This design was run with a modified .lib file in place of the original IHP SG13G2 PDK's. Gate delays, capacitances and power were changed (see the excerpt below), so these are not the results of the original IHP SG13G2. The PDK's .lef, .gds and wire RC files are unchanged.

File: config.mk
export PLATFORM = ihp-sg13g2
export DESIGN_NAME = alu_share_arbiter
export DESIGN_NICKNAME = d
export VERILOG_FILES = /design/src/rtl/alu_ctrl_pkg.sv /design/src/rtl/alu_core.sv /design/src/rtl/alu_share_arbiter.sv
export SDC_FILE = /design/constraint.sdc
export NUM_CORES = 1
export LEC_CHECK = 0
export ABC_AREA = 0
export BUFFER_PORTS_ARGS = -buffer_cell sg13g2_buf_2
export CAP_MARGIN = 20
export CORE_AREA = 20 20 203 206
export CTS_BUF_LIST = sg13g2_buf_2 sg13g2_buf_4 sg13g2_buf_8
export CTS_CLUSTER_DIAMETER = 200
export DETAILED_ROUTE_END_ITERATION = 16
export DIE_AREA = 0 0 223 226
export GPL_ROUTABILITY_DRIVEN = 0
export GPL_TIMING_DRIVEN = 0
export LIB_FILES = /design/modified/sg13g2_stdcell_typ_1p20V_25C.lib
export PLACE_DENSITY_LB_ADDON = 0.05
export SETUP_SLACK_MARGIN = 0.3
export SKIP_CTS_REPAIR_TIMING = 1
export SLEW_MARGIN = 15
export SYNTH_ARGS = -nofsm -noshare
export SYNTH_HDL_FRONTEND = slang
export SYNTH_HIERARCHICAL = 1
export SYNTH_SLANG_ARGS = --single-unit
File: constraint.sdc
create_clock -name clk -period 6.4 [get_ports clk]
set_input_delay 0.32 -clock clk [delete_from_list [all_inputs] [get_ports clk]]
set_output_delay 0.32 -clock clk [all_outputs]
set_load 0.02 [all_outputs]
File: src/rtl/alu_ctrl_pkg.sv
// Shared types and default constants for the shared-ALU arbiter.
package alu_ctrl_pkg;

    localparam int ALU_WIDTH = 32;
    localparam int ALU_OP_W  = 3;

    typedef enum logic [2:0] {
        OP_ADD  = 3'd0,
        OP_SUB  = 3'd1,
        OP_AND  = 3'd2,
        OP_OR   = 3'd3,
        OP_XOR  = 3'd4,
        OP_NOR  = 3'd5,
        OP_SLT  = 3'd6,
        OP_RSVD = 3'd7
    } alu_op_e;

    typedef enum logic [1:0] {
        ST_IDLE = 2'd0,
        ST_EXEC = 2'd1,
        ST_RESP = 2'd2
    } arb_state_e;

endpackage

File: src/rtl/alu_core.sv
// Purely combinational ALU: (op, a, b) -> (result, zero, err).
module alu_core
    import alu_ctrl_pkg::*;
#(
    parameter int WIDTH = ALU_WIDTH,
    parameter int OP_W  = ALU_OP_W
) (
    input  logic [OP_W-1:0]  op_i,
    input  logic [WIDTH-1:0] a_i,
    input  logic [WIDTH-1:0] b_i,
    output logic [WIDTH-1:0] result_o,
    output logic             zero_o,
    output logic             err_o
);

    logic [WIDTH-1:0] result_s;
    logic             err_s;

    // Opcode decode; carry and overflow are simply discarded by the width.
    always_comb begin
        result_s = '0;
        err_s    = 1'b0;
        case (alu_op_e'(op_i))
            OP_ADD:  result_s = a_i + b_i;
            OP_SUB:  result_s = a_i - b_i;
            OP_AND:  result_s = a_i & b_i;
            OP_OR:   result_s = a_i | b_i;
            OP_XOR:  result_s = a_i ^ b_i;
            OP_NOR:  result_s = ~(a_i | b_i);
            OP_SLT:  result_s = ($signed(a_i) < $signed(b_i)) ? {{(WIDTH-1){1'b0}}, 1'b1} : '0;
            OP_RSVD: begin
                result_s = '0;
                err_s    = 1'b1;
            end
            default: begin
                result_s = '0;
                err_s    = 1'b0;
            end
        endcase
    end

    assign result_o = result_s;
    assign zero_o   = (result_s == '0);
    assign err_o    = err_s;

endmodule

File: src/rtl/alu_share_arbiter.sv
// Two-requester round-robin front end to one shared ALU, one op in flight.
module alu_share_arbiter
    import alu_ctrl_pkg::*;
#(
    parameter int WIDTH = ALU_WIDTH,
    parameter int OP_W  = ALU_OP_W
) (
    input  logic             clk,
    input  logic             reset,
    input  logic             req0_valid,
    output logic             req0_ready,
    input  logic [OP_W-1:0]  req0_op,
    input  logic [WIDTH-1:0] req0_a,
    input  logic [WIDTH-1:0] req0_b,
    input  logic             req1_valid,
    output logic             req1_ready,
    input  logic [OP_W-1:0]  req1_op,
    input  logic [WIDTH-1:0] req1_a,
    input  logic [WIDTH-1:0] req1_b,
    output logic             rsp_valid,
    input  logic             rsp_ready,
    output logic             rsp_id,
    output logic [WIDTH-1:0] rsp_data,
    output logic             rsp_zero,
    output logic             rsp_err
);

    arb_state_e       state_q;
    logic             last_grant_q;
    logic [OP_W-1:0]  op_q;
    logic [WIDTH-1:0] a_q;
    logic [WIDTH-1:0] b_q;
    logic             id_q;
    logic             rsp_valid_q;
    logic             rsp_id_q;
    logic [WIDTH-1:0] rsp_data_q;
    logic             rsp_zero_q;
    logic             rsp_err_q;

    logic             grant0_s;
    logic             grant1_s;
    logic [WIDTH-1:0] alu_result_s;
    logic             alu_zero_s;
    logic             alu_err_s;

    // Round-robin grant, only offered while idle; a tie goes to whoever was not served last.
    always_comb begin
        grant0_s = 1'b0;
        grant1_s = 1'b0;
        if ((state_q == ST_IDLE) && !reset) begin
            if (req0_valid && req1_valid) begin
                grant0_s = last_grant_q;
                grant1_s = !last_grant_q;
            end else begin
                grant0_s = req0_valid;
                grant1_s = req1_valid;
            end
        end else begin
            grant0_s = 1'b0;
            grant1_s = 1'b0;
        end
    end

    assign req0_ready = grant0_s;
    assign req1_ready = grant1_s;

    alu_core #(
        .WIDTH (WIDTH),
        .OP_W  (OP_W)
    ) u_alu_core (
        .op_i     (op_q),
        .a_i      (a_q),
        .b_i      (b_q),
        .result_o (alu_result_s),
        .zero_o   (alu_zero_s),
        .err_o    (alu_err_s)
    );

    // Control FSM with operand capture and registered response; reset drops any op in flight.
    always_ff @(posedge clk or posedge reset) begin
        if (reset) begin
            state_q      <= ST_IDLE;
            last_grant_q <= 1'b1;
            op_q         <= '0;
            a_q          <= '0;
            b_q          <= '0;
            id_q         <= 1'b0;
            rsp_valid_q  <= 1'b0;
            rsp_id_q     <= 1'b0;
            rsp_data_q   <= '0;
            rsp_zero_q   <= 1'b0;
            rsp_err_q    <= 1'b0;
        end else begin
            case (state_q)
                ST_IDLE: begin
                    if (grant0_s || grant1_s) begin
                        op_q         <= grant1_s ? req1_op : req0_op;
                        a_q          <= grant1_s ? req1_a  : req0_a;
                        b_q          <= grant1_s ? req1_b  : req0_b;
                        id_q         <= grant1_s;
                        last_grant_q <= grant1_s;
                        state_q      <= ST_EXEC;
                    end
                end
                ST_EXEC: begin
                    rsp_data_q  <= alu_result_s;
                    rsp_zero_q  <= alu_zero_s;
                    rsp_err_q   <= alu_err_s;
                    rsp_id_q    <= id_q;
                    rsp_valid_q <= 1'b1;
                    state_q     <= ST_RESP;
                end
                ST_RESP: begin
                    if (rsp_ready) begin
                        rsp_valid_q <= 1'b0;
                        state_q     <= ST_IDLE;
                    end
                end
                default: begin
                    rsp_valid_q <= 1'b0;
                    state_q     <= ST_IDLE;
                end
            endcase
        end
    end

    assign rsp_valid = rsp_valid_q;
    assign rsp_id    = rsp_id_q;
    assign rsp_data  = rsp_data_q;
    assign rsp_zero  = rsp_zero_q;
    assign rsp_err   = rsp_err_q;

endmodule

File: ihp-sg13g2_excerpts/config.mk
# Excerpt of ihp-sg13g2/config.mk
# A value set with ?= is a default, which the design's own settings replace.
export DONT_USE_CELLS += \
sg13g2_lgcp_1 \
sg13g2_sighold \
sg13g2_slgcp_1 \
sg13g2_dfrbp_2
export IO_PLACER_V ?= Metal2
export IO_PLACER_H ?= Metal3
export MIN_ROUTING_LAYER    ?= Metal2
export MAX_ROUTING_LAYER    ?= Metal5
File: ihp-sg13g2_excerpts/tech.lef
# Excerpt of ihp-sg13g2/lef/sg13g2_tech.lef
LAYER Metal2
  TYPE ROUTING ;
  DIRECTION VERTICAL ;
  PITCH 0.48 ;
  WIDTH 0.20 ;
END Metal2
LAYER Metal3
  TYPE ROUTING ;
  DIRECTION HORIZONTAL ;
  PITCH 0.42 ;
  WIDTH 0.20 ;
END Metal3
LAYER Metal4
  TYPE ROUTING ;
  DIRECTION VERTICAL ;
  PITCH 0.48 ;
  WIDTH 0.20 ;
END Metal4
LAYER Metal5
  TYPE ROUTING ;
  DIRECTION HORIZONTAL ;
  PITCH 0.42 ;
  WIDTH 0.20 ;
END Metal5
# Excerpt of ihp-sg13g2/lef/sg13g2_stdcell.lef
SITE CoreSite
  CLASS CORE ;
  SIZE 0.48 BY 3.78 ;
END CoreSite
File: ihp-sg13g2_excerpts/setRC.tcl
# Excerpt of ihp-sg13g2/setRC.tcl
# kohm/um and pF/um, for estimates until the routed wires are extracted.
set_layer_rc -layer Metal2 -resistance 2.53519E-03 -capacitance 1.69121E-04
set_layer_rc -layer Metal3 -resistance 1.54329E-03 -capacitance 1.82832E-04
set_layer_rc -layer Metal4 -resistance 6.31424E-04 -capacitance 1.66454E-04
set_layer_rc -layer Metal5 -resistance 6.84051E-04 -capacitance 8.57431E-05
set_wire_rc -signal -resistance 2.07259E-03 -capacitance 1.73072E-04
set_wire_rc -clock -resistance 2.48603E-03 -capacitance 1.44812E-04
File: ihp-sg13g2_excerpts/modified/cells.lib
/* modified .lib: these are not the original PDK's values */
/* An excerpt, not the whole library; the values are the modified ones that the flow read. Cells:
   for some kinds of gate, the type with the most total area after synthesis (run 1). Some cells of
   the worst setup path after layout (run 1) are included. Delay tables are given for some arcs of
   that path, cut to the rows and columns near its slews and loads. Of an arc's conditions, only
   those that set its delay on the path are kept. Further tables are examples, with their first few
   index points only. Other cells, attributes and tables are omitted. */
/* /design/modified/sg13g2_stdcell_typ_1p20V_25C.lib (modified) */
library (sg13g2_stdcell_typ_1p20V_25C) {
  delay_model : table_lookup;
  capacitive_load_unit (1,pf);
  leakage_power_unit : "1pW";
  time_unit : "1ns";
  voltage_unit : "1V";
  nom_voltage : 1.2;
  power_lut_template (POWER_7x7ds1) {
    variable_1 : input_transition_time;
    variable_2 : total_output_net_capacitance;
  }
  lu_table_template (TIMING_DELAY_7x7ds1) {
    variable_1 : input_net_transition;
    variable_2 : total_output_net_capacitance;
  }
  power_lut_template (passive_POWER_7x1ds1) {
    variable_1 : input_transition_time;
  }
  cell (sg13g2_a21oi_1) {
    area : 9.072;
    cell_leakage_power : 49.2251;
    pin (Y) {
      direction : "output";
      function : "!((A1*A2)+B1)";
      max_capacitance : 0.3;
      internal_power () {
        related_pin : "B1";
        rise_power (POWER_7x7ds1) {
          index_1 ("0.0186, 0.0966");
          index_2 ("0.001, 0.0234");
          values ( \
            "0.00211659, 0.00253889", \
            "0.00206049, 0.00230401" \
          );
        }
      }
    }
    pin (A1) {
      direction : "input";
      capacitance : 0.00268239;
    }
    pin (A2) {
      direction : "input";
      capacitance : 0.00271405;
    }
    pin (B1) {
      direction : "input";
      capacitance : 0.00256168;
    }
  }
  cell (sg13g2_a22oi_1) {
    area : 10.8486;
    pin (Y) {
      direction : "output";
      function : "!((A1*A2)+(B1*B2))";
      max_capacitance : 0.3;
      timing () {
        related_pin : "A1";
        timing_sense : negative_unate;
        timing_type : combinational;
        when : "(A2 * B1)";
        cell_rise (TIMING_DELAY_7x7ds1) {
          index_1 ("0.0966, 0.174");
          index_2 ("0.001, 0.0234");
          values ( \
            "0.109097, 0.291078", \
            "0.131205, 0.32795" \
          );
        }
      }
    }
    pin (A1) {
      direction : "input";
      capacitance : 0.00276221;
    }
    pin (A2) {
      direction : "input";
      capacitance : 0.00275516;
    }
    pin (B1) {
      direction : "input";
      capacitance : 0.0027037;
    }
    pin (B2) {
      direction : "input";
      capacitance : 0.0026837;
    }
  }
  cell (sg13g2_and2_1) {
    area : 9.072;
    cell_leakage_power : 111.464;
    pin (X) {
      direction : "output";
      function : "(A*B)";
      max_capacitance : 0.3;
      timing () {
        related_pin : "A";
        timing_sense : positive_unate;
        timing_type : combinational;
        cell_rise (TIMING_DELAY_7x7ds1) {
          index_1 ("0.0186, 0.0966");
          index_2 ("0.001, 0.0234, 0.039");
          values ( \
            "0.052375, 0.106715, 0.14124", \
            "0.0778049, 0.132914, 0.167379" \
          );
        }
      }
    }
    pin (A) {
      direction : "input";
      capacitance : 0.00350873;
    }
    pin (B) {
      direction : "input";
      capacitance : 0.00349985;
    }
  }
  cell (sg13g2_buf_1) {
    area : 7.2576;
    cell_leakage_power : 56.2617;
    pin (X) {
      direction : "output";
      function : "A";
      max_capacitance : 0.3;
      timing () {
        related_pin : "A";
        timing_sense : positive_unate;
        timing_type : combinational;
        cell_rise (TIMING_DELAY_7x7ds1) {
          index_1 ("0.0186, 0.0966, 0.174, 0.3294, 0.6408");
          index_2 ("0.0234, 0.039, 0.0648, 0.108");
          values ( \
            "0.139531, 0.192258, 0.279291, 0.424672", \
            "0.180566, 0.233379, 0.320275, 0.465879", \
            "0.206643, 0.259355, 0.346398, 0.491807", \
            "0.245272, 0.297885, 0.384534, 0.529773", \
            "0.3013, 0.353462, 0.440001, 0.5847" \
          );
        }
      }
    }
    pin (A) {
      direction : "input";
      capacitance : 0.002535;
    }
  }
  cell (sg13g2_dfrbpq_1) {
    area : 48.9888;
    cell_leakage_power : 444.149;
    pin (Q) {
      direction : "output";
      function : "IQ";
      max_capacitance : 0.3;
      timing () {
        related_pin : "CLK";
        timing_sense : non_unate;
        timing_type : rising_edge;
        cell_rise (TIMING_DELAY_7x7ds1) {
          index_1 ("0.0186, 0.0966");
          index_2 ("0.001, 0.0234");
          values ( \
            "0.114108, 0.161736", \
            "0.141535, 0.189582" \
          );
        }
      }
    }
    pin (CLK) {
      direction : "input";
      capacitance : 0.00326822;
      internal_power () {
        rise_power (passive_POWER_7x1ds1) {
          index_1 ("0.0186, 0.0966");
          values ( \
            "0.0143608, 0.0138587" \
          );
        }
      }
    }
    pin (D) {
      direction : "input";
      capacitance : 0.00167515;
    }
    pin (RESET_B) {
      direction : "input";
      capacitance : 0.00600226;
    }
    ff (IQ,IQN) {
      clear : "RESET_B'";
      clocked_on : "CLK";
      next_state : "D";
    }
  }
  cell (sg13g2_inv_1) {
    area : 5.4432;
    cell_leakage_power : 34.6518;
    pin (Y) {
      direction : "output";
      function : "!(A)";
      max_capacitance : 0.3;
      timing () {
        related_pin : "A";
        timing_sense : negative_unate;
        timing_type : combinational;
        cell_rise (TIMING_DELAY_7x7ds1) {
          index_1 ("0.0186, 0.0966, 0.174");
          index_2 ("0.001, 0.0234");
          values ( \
            "0.0281736, 0.116309", \
            "0.0545718, 0.174509", \
            "0.0677592, 0.220611" \
          );
        }
      }
    }
    pin (A) {
      direction : "input";
      capacitance : 0.00349829;
    }
  }
  cell (sg13g2_mux2_1) {
    area : 18.144;
    cell_leakage_power : 125.633;
    pin (X) {
      direction : "output";
      function : "(!S*A0)+(S*A1)";
      max_capacitance : 0.3;
      timing () {
        related_pin : "A1";
        timing_sense : positive_unate;
        timing_type : combinational;
        cell_rise (TIMING_DELAY_7x7ds1) {
          index_1 ("0.0966, 0.174");
          index_2 ("0.001, 0.0234");
          values ( \
            "0.109018, 0.185355", \
            "0.13152, 0.210434" \
          );
        }
      }
    }
    pin (A0) {
      direction : "input";
      capacitance : 0.00367033;
    }
    pin (A1) {
      direction : "input";
      capacitance : 0.00380769;
    }
    pin (S) {
      direction : "input";
      capacitance : 0.00666641;
    }
  }
  cell (sg13g2_nand2_1) {
    area : 7.2576;
    cell_leakage_power : 38.1854;
    pin (Y) {
      direction : "output";
      function : "!(A*B)";
      max_capacitance : 0.3;
      timing () {
        related_pin : "A";
        timing_sense : negative_unate;
        timing_type : combinational;
        cell_rise (TIMING_DELAY_7x7ds1) {
          index_1 ("0.0186, 0.0966, 0.174");
          index_2 ("0.001, 0.0234, 0.039");
          values ( \
            "0.0272616, 0.104232, 0.156115", \
            "0.0524467, 0.155416, 0.209149", \
            "0.0650152, 0.19597, 0.256121" \
          );
        }
      }
    }
    pin (A) {
      direction : "input";
      capacitance : 0.00305909;
    }
    pin (B) {
      direction : "input";
      capacitance : 0.00315681;
    }
  }
  cell (sg13g2_nor2_1) {
    area : 7.2576;
    cell_leakage_power : 38.1448;
    pin (Y) {
      direction : "output";
      function : "!(A+B)";
      max_capacitance : 0.3;
    }
    pin (A) {
      direction : "input";
      capacitance : 0.00337515;
    }
    pin (B) {
      direction : "input";
      capacitance : 0.00324016;
    }
  }
  cell (sg13g2_nor4_2) {
    area : 21.7728;
    pin (Y) {
      direction : "output";
      function : "!(A+B+C+D)";
      max_capacitance : 0.6;
      timing () {
        related_pin : "C";
        timing_sense : negative_unate;
        timing_type : combinational;
        cell_rise (TIMING_DELAY_7x7ds1) {
          index_1 ("0.0186, 0.0966, 0.174");
          index_2 ("0.001, 0.0468, 0.078");
          values ( \
            "0.070447, 0.28221, 0.42423", \
            "0.0886771, 0.302324, 0.444774", \
            "0.100932, 0.321026, 0.46366" \
          );
        }
      }
    }
    pin (A) {
      direction : "input";
      capacitance : 0.00639236;
    }
    pin (B) {
      direction : "input";
      capacitance : 0.00634605;
    }
    pin (C) {
      direction : "input";
      capacitance : 0.00629599;
    }
    pin (D) {
      direction : "input";
      capacitance : 0.00614271;
    }
  }
  cell (sg13g2_o21ai_1) {
    area : 9.072;
    cell_leakage_power : 53.1888;
    pin (Y) {
      direction : "output";
      function : "!((A1+A2)*B1)";
      max_capacitance : 0.3;
      timing () {
        related_pin : "B1";
        timing_sense : negative_unate;
        timing_type : combinational;
        when : "(!A1 * A2)";
        cell_fall (TIMING_DELAY_7x7ds1) {
          index_1 ("0.0186, 0.0966, 0.174");
          index_2 ("0.001, 0.0234");
          values ( \
            "0.0409135, 0.168064", \
            "0.0687671, 0.220973", \
            "0.0835577, 0.266202" \
          );
        }
      }
      internal_power () {
        related_pin : "B1";
        rise_power (POWER_7x7ds1) {
          index_1 ("0.0186, 0.0966, 0.174");
          index_2 ("0.001, 0.0234");
          values ( \
            "0.00115651, 0.00150723", \
            "0.00105178, 0.00134604", \
            "0.00115304, 0.00124726" \
          );
        }
      }
    }
    pin (A1) {
      direction : "input";
      capacitance : 0.00367499;
    }
    pin (A2) {
      direction : "input";
      capacitance : 0.00364125;
    }
    pin (B1) {
      direction : "input";
      capacitance : 0.0034985;
    }
  }
  cell (sg13g2_or2_1) {
    area : 9.072;
    cell_leakage_power : 56.2985;
    pin (X) {
      direction : "output";
      function : "(A+B)";
      max_capacitance : 0.3;
    }
    pin (A) {
      direction : "input";
      capacitance : 0.00227125;
    }
    pin (B) {
      direction : "input";
      capacitance : 0.00211335;
    }
  }
  cell (sg13g2_or4_1) {
    area : 14.5152;
    pin (X) {
      direction : "output";
      function : "(A+B+C+D)";
      max_capacitance : 0.3;
      timing () {
        related_pin : "D";
        timing_sense : positive_unate;
        timing_type : combinational;
        cell_fall (TIMING_DELAY_7x7ds1) {
          index_1 ("0.0966, 0.174, 0.3294");
          index_2 ("0.001, 0.0234");
          values ( \
            "0.228209, 0.347503", \
            "0.261051, 0.380892", \
            "0.313411, 0.435405" \
          );
        }
      }
    }
    pin (A) {
      direction : "input";
      capacitance : 0.00238082;
    }
    pin (B) {
      direction : "input";
      capacitance : 0.00229738;
    }
    pin (C) {
      direction : "input";
      capacitance : 0.00226724;
    }
    pin (D) {
      direction : "input";
      capacitance : 0.00219171;
    }
  }
  cell (sg13g2_xnor2_1) {
    area : 14.5152;
    cell_leakage_power : 89.5928;
    pin (Y) {
      direction : "output";
      function : "!(A^B)";
      max_capacitance : 0.3;
      timing () {
        related_pin : "A";
        timing_sense : non_unate;
        timing_type : combinational;
        cell_rise (TIMING_DELAY_7x7ds1) {
          index_1 ("0.0186, 0.0966, 0.174");
          index_2 ("0.001, 0.0234, 0.039");
          values ( \
            "0.0489565, 0.167773, 0.248712", \
            "0.073744, 0.196725, 0.277991", \
            "0.0891425, 0.22173, 0.303699" \
          );
        }
      }
    }
    pin (A) {
      direction : "input";
      capacitance : 0.00522826;
    }
    pin (B) {
      direction : "input";
      capacitance : 0.00473213;
    }
  }
}
Results with the modified .lib:
Use of the excerpt's cells after synthesis (run 1)
- instances and area (cell ; count ; area of all instances (um2)):
    dfrbpq_1 ; 107 ; 5241.8
    o21ai_1 ; 165 ; 1496.9
    a21oi_1 ; 149 ; 1351.7
    nand2_1 ; 175 ; 1270.1
    a22oi_1 ; 106 ; 1150.0
    mux2_1 ; 50 ; 907.2
    buf_1 ; 117 ; 849.1
    nor2_1 ; 117 ; 849.1
    inv_1 ; 130 ; 707.6
    xnor2_1 ; 28 ; 406.4
    and2_1 ; 41 ; 372.0
    or2_1 ; 26 ; 235.9
    or4_1 ; 9 ; 130.6
    nor4_2 ; 1 ; 21.8
    types not in the excerpt (22) ; 423 ; 4790.0
    total ; 1644 ; 19780.2

Worst setup path after layout (run 1), arc by arc
Loads are pin plus wire capacitance. Wire resistance can move a delay away from a plain table lookup.
- kind: flip-flop to flip-flop
- clock arrival at the launching flip-flop: 0.3106 ns
- arc by arc (cell ; timing arc ; edge in and out ; wire delay to the input (ns) ; input slew (ns) ; load capacitance (pF) ; arc delay (ns) ; output arrival (ns)):
    dfrbpq_1 ; CLK->Q ; rise->rise ; 0.0000 ; 0.0457 ; 0.0167 ; 0.1570 ; 0.4676
    buf_1 ; A->X ; rise->rise ; 0.0002 ; 0.0555 ; 0.0239 ; 0.1602 ; 0.6281
    buf_1 ; A->X ; rise->rise ; 0.0005 ; 0.1253 ; 0.0260 ; 0.1986 ; 0.8273
    buf_1 ; A->X ; rise->rise ; 0.0001 ; 0.1360 ; 0.0498 ; 0.2825 ; 1.1099
    buf_1 ; A->X ; rise->rise ; 0.0004 ; 0.2511 ; 0.0280 ; 0.2410 ; 1.3513
    buf_1 ; A->X ; rise->rise ; 0.0001 ; 0.1466 ; 0.0434 ; 0.2643 ; 1.6157
    buf_1 ; A->X ; rise->rise ; 0.0001 ; 0.2200 ; 0.0363 ; 0.2612 ; 1.8770
    buf_1 ; A->X ; rise->rise ; 0.0001 ; 0.1866 ; 0.0580 ; 0.3260 ; 2.2031
    buf_1 ; A->X ; rise->rise ; 0.0000 ; 0.2911 ; 0.0374 ; 0.2823 ; 2.4855
    buf_1 ; A->X ; rise->rise ; 0.0004 ; 0.1921 ; 0.0645 ; 0.3489 ; 2.8347
    buf_1 ; A->X ; rise->rise ; 0.0006 ; 0.3227 ; 0.0305 ; 0.2674 ; 3.1027
    buf_1 ; A->X ; rise->rise ; 0.0002 ; 0.1593 ; 0.0572 ; 0.3143 ; 3.4172
    o21ai_1 ; A1->Y ; rise->fall ; 0.0025 ; 0.2872 ; 0.0077 ; 0.1958 ; 3.6154
    a22oi_1 ; A1->Y ; fall->rise ; 0.0001 ; 0.1237 ; 0.0061 ; 0.1594 ; 3.7749
    o21ai_1 ; B1->Y ; rise->fall ; 0.0001 ; 0.1208 ; 0.0158 ; 0.1800 ; 3.9549
    or4_1 ; D->X ; fall->fall ; 0.0003 ; 0.1965 ; 0.0149 ; 0.3428 ; 4.2980
    nor4_2 ; C->Y ; fall->rise ; 0.0003 ; 0.1162 ; 0.0052 ; 0.1117 ; 4.4100
    mux2_1 ; A1->X ; rise->rise ; 0.0000 ; 0.0989 ; 0.0020 ; 0.1130 ; 4.5231
- data arrival time: 4.5231 ns
- data required time: 6.6238 ns
- slack: 2.1007 ns

Results with the modified .lib:
==> results of run 1 <==
## path summary, 6_finish.rpt
path	start	end	slack (ps)
worst max-delay path	op_q[1]$_DFFE_PP0P_	rsp_zero$_DFFE_PP0P_	2100
worst min register to register	rsp_err$_DFFE_PP0P_	rsp_err$_DFFE_PP0P_	260
max in group asynchronous	reset	a_q[0]$_DFFE_PP0P_	4730
worst min-delay path	req0_b[18]	b_q[18]$_DFFE_PP0P_	200
worst max register to register	op_q[1]$_DFFE_PP0P_	rsp_zero$_DFFE_PP0P_	2100
min in group asynchronous	reset	rsp_data[28]$_DFFE_PP0P_	670
## sequential cells by signal, summed over array words and instances, names as in the netlist
register / cells
a_q: 32
b_q: 32
id_q: 1
last_grant_q: 1
op_q: 3
rsp_data: 32
rsp_err: 1
rsp_id: 1
rsp_valid: 1
rsp_zero: 1
state_q: 2
## through the flow
step	instances	total power, mW	area (um^2)	utilization, %
after floorplan	1644	4.11	19800	-
after global placement	1820	4.94	21400	64.6
after detailed placement	1948	5.15	22300	67.4
after CTS	1970	5.54	22700	68.7
after global routing	1971	5.98	22700	68.7
final	1971	5.67	22700	68.7
## cells in the final DEF (no fill, tap or decap), types with 37 or more instances in the layout
cell        n
buf_1     246
buf_2     198
nand2_1   175
o21ai_1   165
a21oi_1   149
inv_1     135
nor2_1    117
dfrbpq_1  107
a22oi_1   106
nand3_1    51
mux2_1     50
a21o_1     50
a221oi_1   47
nand2b_1   44
and2_1     41
nor2b_1    37
## routing by layer
layer / wire length [um] / share of wire [%] / track usage, %
Metal2: 23400 / 37 / 33.0
Metal3: 31200 / 50 / 29.9
Metal4: 6640 / 11 / 1.54
Metal5: 1560 / 2.5 / 0.863
## power by group through the flow
stage	clock network (mW)	registers [mW]	logic, mW
finish	0.394	1.82	3.46
global route	0.422	1.85	3.71
CTS	0.398	1.82	3.33
detailed placement	0	1.83	3.31
global placement	0	1.84	3.10
floorplan	0	1.84	2.27
## critical path: stages (launching register included)
cell      delay, ps
dfrbpq_1        160
buf_1           160
buf_1           200
buf_1           280
buf_1           240
buf_1           260
buf_1           260
buf_1           330
buf_1           280
buf_1           350
buf_1           270
buf_1           310
o21ai_1         200
a22oi_1         160
o21ai_1         180
or4_1           340
nor4_2          110
mux2_1          110
## final cells by class
class / count / area (um^2) / share of cell area [%]
multi-input cells: 1250 / 12500 / 55.0
flip-flops and latches: 107 / 5240 / 23.0
repair buffers: 305 / 2530 / 11.1
plain buffers: 154 / 1290 / 5.69
inverters: 133 / 740 / 3.25
clock buffers: 17 / 401 / 1.76
clock inverters: 5 / 27.2 / 0.120
## logic make-up (layout without fill, tap and decap cells)
family	after synthesis	after routing	share of synthesized area (%)
buf+inv	287	614	10.3
flops	107	107	26.5
mux	50	50	4.59
simple gates	631	631	27.9
compound gates	518	518	26.9
xor+xnor	51	51	3.74
==> results.toml, run 1 <==
[drt]
antenna_left = 0
via_count = 13900
wire_per_inst_um = 31.8
routed_wl_um = 62800
vias_per_cell = 7.07
route.detailed.drc = 0
drt_iter0_drc = 1258
first_pass_iters = 5

[synth]
yosysMostFrequentCell = "nand2_1"
post-synth-top-area-cell = "dfrbpq_1"
ys_types = 36
synth_flop_cell = "dfrbpq_1"
synth.yosys.seq_area_share_pct = 26.5
ys_seq_elements = 107
syn_area_mm2 = 0.0198
yosysWarnings = 4
synth.area.top_cells = "dfrbpq_1 27%, o21ai_1 7.6%, a21oi_1 6.8%, nand2_1 6.4%, a22oi_1 5.8%"
syn_area_per_cell_um2 = 12.0
ys_top_cells_by_count = "175 x nand2_1, 165 x o21ai_1, 149 x a21oi_1, 130 x inv_1"
synthCells = 1644
synth_top_area_share_pct = 26.5
synth_nets = 1783

[layout]
num-nets-final = 2107
antennaDiodeCount = 0
drive_above_1_share_pct = 12.1
nFillCells = 1744
area_growth_syn_to_layout_pct = 15.0

[grt]
track_usage_pct = 16.3
antenna_found_initial = 0
grt-ovfl-total = 0
grt_max_degree = 17
grt_pass1_vias = 13200
grt_pass1_wl_um = 92400

[floorplan]
tap_cells = 0
io_pins = 177
die_h_um = 226
die-area_mm2 = 0.0504
num_rows = 48
core_area_mm2 = 0.0331
initial_core_util_pct = 59.8
die_w_um = 223

[critical_path]
critPathKind = "reg2reg"
end_kind = "flip-flop"
startpoint_type = "flip-flop"
rr_worst_depth = 17
cp.arrival_ps = 4520
crit_required_ps = 6620
path_max_fanout = 8

[hold_path]
hp-class = "in2reg"
whs_path_depth = 3

[clocking]
clock_path_buffers = 2
htree_levels = 4
path_clk_slew_ps = 50
clock_tree.root_cell = "buf_8"
clock_sinks = 107
clk_latency_ps = 320
cts_tree = "done"
cts-buffers-inserted = 17

[timing]
slew_headroom_pct = 79.3
worst_slack_ps = 2100
drv_fanout = 1
setup_viol = 0
fin_skew_ps = 8.83
hold_slack_ps = 204
hold_violations = 0
rsz0062_at_grt = "false"
fin_crit_sh_pct = 67.2
tns_ps = 0
fin_crit_ps = 4300
slew_violations = 0
fmax_mhz = 233
worst_slew_pin_slew_ps = 518

[run_status]
violations = "fanout limit"
status = "finished with violations"

[placement]
portBuffers = 176
dp_hpwl_um = 52100
preCtsSetupSlack_ps = 2320

[pwr]
swShare_pct = 45.8
switchingPower_mw = 2.60
p_leak_nw = 427
seqPwrFrac_pct = 32.1
combPwrFrac_pct = 61.0
ir_drop_mv = 5.31
power.density_mw_per_mm2 = 249
clockPowerShare_pct = 6.9
p_int_mw = 3.07

[run]
maxCapViolCount = 0
(Power assumes the default switching activity.)
==> run 2, diff against run 1 <==
==> constraint.sdc (replaced) <==
create_clock -name clk -period 4.3 [get_ports clk]
set_input_delay 0.215 -clock clk [delete_from_list [all_inputs] [get_ports clk]]
set_output_delay 0.215 -clock clk [all_outputs]
set_load 0.02 [all_outputs]
Results with the modified .lib:
==> run 2 against run 1 <==
Effect of this change:
- the flow still finishes with violations (fanout limit)
- sequential power up 49%
- utilization increased by 0.13 points
- cell area is 0.18% higher
- maximum frequency rose by 12%
- critical endpoint unchanged
- largest power group unchanged
==> results.toml, run 2 (synthesized netlist as in run 1, its figures left out) <==
[hold_path]
hp-class = "in2reg"
worstHoldEndpoint = "a_q[1]$_DFFE_PP0P_"
worstHoldStart = "req0_a[1]"
whs_path_depth = 3

[critical_path]
crit_required_ps = 4520
slowest_stage = "or4_1"
cp_common_cell = "buf_1"
reg2reg_to = "rsp_zero$_DFFE_PP0P_"
end_kind = "flip-flop"
ff2ff_setup_slack_ps = 460
startpoint_type = "flip-flop"
cp.arrival_ps = 4070
crit_chain = "buf_1 -> buf_1 -> buf_2 -> buf_1 -> buf_1 -> buf_1 -> buf_2 -> buf_1 -> buf_2 -> buf_1 -> buf_2 -> o21ai_1 -> a22oi_1 -> o21ai_1 -> or4_1 -> nor4_2 -> mux2_1"
r2r-start = "op_q[1]$_DFFE_PP0P_"
path_max_fanout = 8
cp_slowest_stage_delay_ps = 350
rr_worst_depth = 17
critPathKind = "reg2reg"

[floorplan]
die-area_mm2 = 0.0504
num_rows = 48
io_pins = 177
initial_core_util_pct = 59.8
tap_cells = 0
die_w_um = 223
core_area_mm2 = 0.0331
die_h_um = 226

[placement]
post-place-cells = 1948
place_area_mm2 = 0.0223
preCtsSetupSlack_ps = 222
portBuffers = 176
dp_hpwl_um = 52100

[layout]
layout_commonest_cell = "buf_1"
drive_above_1_share_pct = 12.5
multi_input_area_mm2 = 0.0125
area_growth_syn_to_layout_pct = 15.2
design_area_mm2 = 0.0228
final_cell_mix = "241 x buf_1, 206 x buf_2, 175 x nand2_1, 165 x o21ai_1, 148 x a21oi_1"
nFillCells = 1745
antennaDiodeCount = 0
final_cells = 1974
fin_util_pct = 68.9
seq_area_mm2 = 0.00524
num-nets-final = 2110

[drt]
routed_wl_um = 62600
antenna_left = 0
via_count = 13800
route.detailed.drc = 0
drt_iter0_drc = 1316
first_pass_iters = 7
vias_per_cell = 7.00
wire_per_inst_um = 31.7

[timing]
worst_slew_pin_slew_ps = 523
worst_slack_ps = 459
fin_skew_ps = 9.44
setup_viol = 0
hold_violations = 0
slew_headroom_pct = 79.2
hold_slack_ps = 97.9
fin_crit_ps = 3840
slew_violations = 0
rsz0062_at_grt = "false"
fmax_mhz = 260
drv_fanout = 1
fin_crit_sh_pct = 89.3
tns_ps = 0

[clocking]
clock_path_buffers = 2
cts_tree = "done"
clock_tree.root_cell = "buf_8"
clock_sinks = 107
htree_levels = 4
clk_latency_ps = 320
cts-buffers-inserted = 17
path_clk_slew_ps = 50

[grt]
grt_pass1_vias = 13200
track_usage_pct = 16.3
grt_max_degree = 17
grt-ovfl-total = 0
grt_pass1_wl_um = 92400
antenna_found_initial = 0

[pwr]
total_power_mw = 8.45
ir_drop_mv = 5.96
power.density_mw_per_mm2 = 371
p_leak_nw = 426

[run]
maxCapViolCount = 0

[run_status]
status = "finished with violations"
violations = "fanout limit"
-- run 2: final cells by class --
| type | count | area share (%) |
|---|---|---|
| multi-input combinational | 1250 | 54.9 |
| sequential | 107 | 23.0 |
| timing repair buffer | 308 | 11.3 |
| buffer | 154 | 5.68 |
| inverter | 133 | 3.25 |
| clock buffer | 17 | 1.76 |
| clock inverter | 5 | 0.119 |
-- run 2: worst max-delay path: cells and delay by family, from the launching register on --
kind	cells	cell delay, ps
buf+inv	11	2560
compound gates	3	490
simple gates	2	460
flops	1	150
mux	1	110
-- run 2: worst max path at each step --
stage / start / endpoint / slack, ps / depth (start not counted)
final: op_q[1]$_DFFE_PP0P_ / rsp_zero$_DFFE_PP0P_ / 460 / 17
after floorplan: reset / a_q[0]$_DFFE_PP0P_ / 1120 / 1
after global routing: op_q[1]$_DFFE_PP0P_ / rsp_zero$_DFFE_PP0P_ / 340 / 17
after CTS: op_q[1]$_DFFE_PP0P_ / rsp_zero$_DFFE_PP0P_ / 210 / 17
after global placement: reset / rsp_data[5]$_DFFE_PP0P_ / 210 / 2
after detailed placement: op_q[1]$_DFFE_PP0P_ / rsp_zero$_DFFE_PP0P_ / 220 / 17
-- run 2: where the power goes --
group	internal [mW]	switching, mW
combinational	1.82	3.33
sequential	2.47	0.236
clock	0.293	0.293
-- run 2: per-layer routing --
metal | track usage, % | up-vias | wire [um]
Metal4 | 1.54 | 107 | 6450
Metal3 | 29.9 | 927 | 31200
Metal5 | 0.863 | - | 1470
Metal2 | 33.0 | 6316 | 23500
Metal1 | - | 6472 | -
==> run 3, diff against run 2 <==
==> constraint.sdc (replaced) <==
create_clock -name clk -period 4.1 [get_ports clk]
set_input_delay 0.205 -clock clk [delete_from_list [all_inputs] [get_ports clk]]
set_output_delay 0.205 -clock clk [all_outputs]
set_load 0.02 [all_outputs]
Results with the modified .lib:
==> run 3 against run 2 <==
Effect of this change:
- the run still ends with fanout limit unresolved
- worst setup slack worse by 89 ps
- critical path type unchanged
- critical path depth fell by 1
- global-route usage unchanged
- first-iteration DRC count is 5.8% lower
- count of clock-buffer cells in the layout unchanged
- via count grew 0.46%
- cell area increased by 0.33%
- sequential power is 5% higher
- highest routed layer unchanged
- worst hold slack got worse by 7.8 ps
- sequential share of layout area is 0.077 points lower
==> results.toml, run 3 (synthesized netlist as in run 1, its figures left out) <==
[clocking]
clock_path_buffers = 2
cts-buffers-inserted = 17
path_clk_slew_ps = 50
htree_levels = 4
clock_tree.root_cell = "buf_8"
cts_tree = "done"
clk_latency_ps = 310
clock_sinks = 107

[timing]
tns_ps = 0
hold_violations = 0
slew_violations = 0
slew_headroom_pct = 79.1
worst_slew_pin_slew_ps = 523
hold_slack_ps = 90.0
fin_crit_ps = 3730
rsz0062_at_grt = "false"
fin_crit_sh_pct = 91.0
setup_viol = 0
drv_fanout = 1
worst_slack_ps = 369
fin_skew_ps = 8.64
fmax_mhz = 268

[floorplan]
die_w_um = 223
die_h_um = 226
core_area_mm2 = 0.0331
tap_cells = 0
num_rows = 48
io_pins = 177
initial_core_util_pct = 59.8
die-area_mm2 = 0.0504

[hold_path]
worstHoldStart = "req0_a[1]"
hp-class = "in2reg"
worstHoldEndpoint = "a_q[1]$_DFFE_PP0P_"
whs_path_depth = 3

[pwr]
total_power_mw = 8.91
ir_drop_mv = 7.01
power.density_mw_per_mm2 = 390
p_leak_nw = 424

[layout]
num-nets-final = 2115
layout_commonest_cell = "buf_1"
nFillCells = 1735
design_area_mm2 = 0.0229
final_cell_mix = "238 x buf_1, 212 x buf_2, 174 x nand2_1, 165 x o21ai_1, 148 x a21oi_1"
area_growth_syn_to_layout_pct = 15.6
multi_input_area_mm2 = 0.0125
drive_above_1_share_pct = 13.0
seq_area_mm2 = 0.00524
antennaDiodeCount = 0

[drt]
via_count = 13900
wire_per_inst_um = 31.8
first_pass_iters = 7
wl_metal3_um = 31200
drt-metal2-wl_um = 23600
route.detailed.drc = 0
routed_wl_um = 63000
drt_iter0_drc = 1240
vias_per_cell = 7.02
wl_metal4_um = 6590
antenna_left = 0

[run_status]
status = "finished with violations"
violations = "fanout limit"

[critical_path]
path_buf_inv = 3
path_max_fanout = 8
cp.arrival_ps = 3950
r2r-start = "a_q[1]$_DFFE_PP0P_"
cp_slowest_stage_delay_ps = 410
startpoint_type = "flip-flop"
slowest_stage = "or4_1"
crit_chain = "buf_2 -> buf_1 -> nand2b_1 -> a221oi_1 -> buf_1 -> o21ai_1 -> a21o_1 -> a21oi_1 -> a221oi_1 -> nor4_1 -> a21o_1 -> nand4_1 -> or4_1 -> or4_1 -> nor4_2 -> mux2_1"
ff2ff_setup_slack_ps = 370
reg2reg_to = "rsp_zero$_DFFE_PP0P_"
rr_worst_depth = 16
cp_top_family = "compound AO/OA/AOI/OAI gates"
end_kind = "flip-flop"
critPathKind = "reg2reg"
crit_required_ps = 4320

[placement]
place_area_mm2 = 0.0223
dp_hpwl_um = 52100
portBuffers = 176
preCtsSetupSlack_ps = 22.1

[run]
maxCapViolCount = 0

[grt]
grt_max_degree = 17
antenna_found_initial = 0
grt_pass1_wl_um = 92400
grt-ovfl-total = 0
track_usage_pct = 16.3
grt_pass1_vias = 13200
## run 3: cell types whose count changed in the layout (fill, tap and decap cells not counted)
cell and change:
buf_2 +6, nor4_1 -1, buf_1 -3, buf_4 +2, nand2_2 +1, nor4_2 +1, nand2_1 -1
## run 3: power breakdown
part           switching (mW)  total (mW)  internal, mW
clock                   0.307       0.614         0.307
combinational            3.52        5.46          1.94
sequential              0.248        2.84          2.59
total                    4.08        8.91          4.84
## run 3: stage by stage
step	utilization (%)	cells
after detailed placement	67.4	1948
final	69.1	1979
after global placement	64.6	1820
after floorplan	-	1644
after global routing	69.1	1979
after CTS	68.7	1970
## run 3: area by class of cell
| type | count | share of cell area (%) |
|---|---|---|
| clock inverters | 5 | 0.119 |
| inverters | 133 | 3.24 |
| repair buffers | 313 | 11.5 |
| plain buffers | 154 | 5.67 |
| clock buffers | 17 | 1.75 |
| flip-flops and latches | 107 | 22.9 |
| multi-input cells | 1250 | 54.8 |
## run 3: worst min-delay path, cell delays in order
cell	delay (ps)
buf_2	70
nand2_1	40
a22oi_1	60
## run 3: worst max path at each step
| stage | startpoint | endpoint | slack (ps) | depth (start not counted) |
|---|---|---|---|---|
| CTS | op_q[1]$_DFFE_PP0P_ | rsp_zero$_DFFE_PP0P_ | 9 | 17 |
| detailed placement | op_q[1]$_DFFE_PP0P_ | rsp_zero$_DFFE_PP0P_ | 20 | 17 |
| floorplan | reset | a_q[0]$_DFFE_PP0P_ | 930 | 1 |
| finish | a_q[1]$_DFFE_PP0P_ | rsp_zero$_DFFE_PP0P_ | 370 | 16 |
| global route | b_q[0]$_DFFE_PP0P_ | rsp_zero$_DFFE_PP0P_ | 270 | 17 |
| global placement | reset | rsp_data[5]$_DFFE_PP0P_ | 20 | 2 |
## run 3: metal layers
| layer | global-route usage [%] | vias up | share of wire [%] |
|---|---|---|---|
| Metal5 | 0.863 | - | 2.5 |
| Metal4 | 1.54 | 115 | 10 |
| Metal3 | 29.9 | 971 | 50 |
| Metal2 | 33.0 | 6313 | 38 |
| Metal1 | - | 6486 | - |
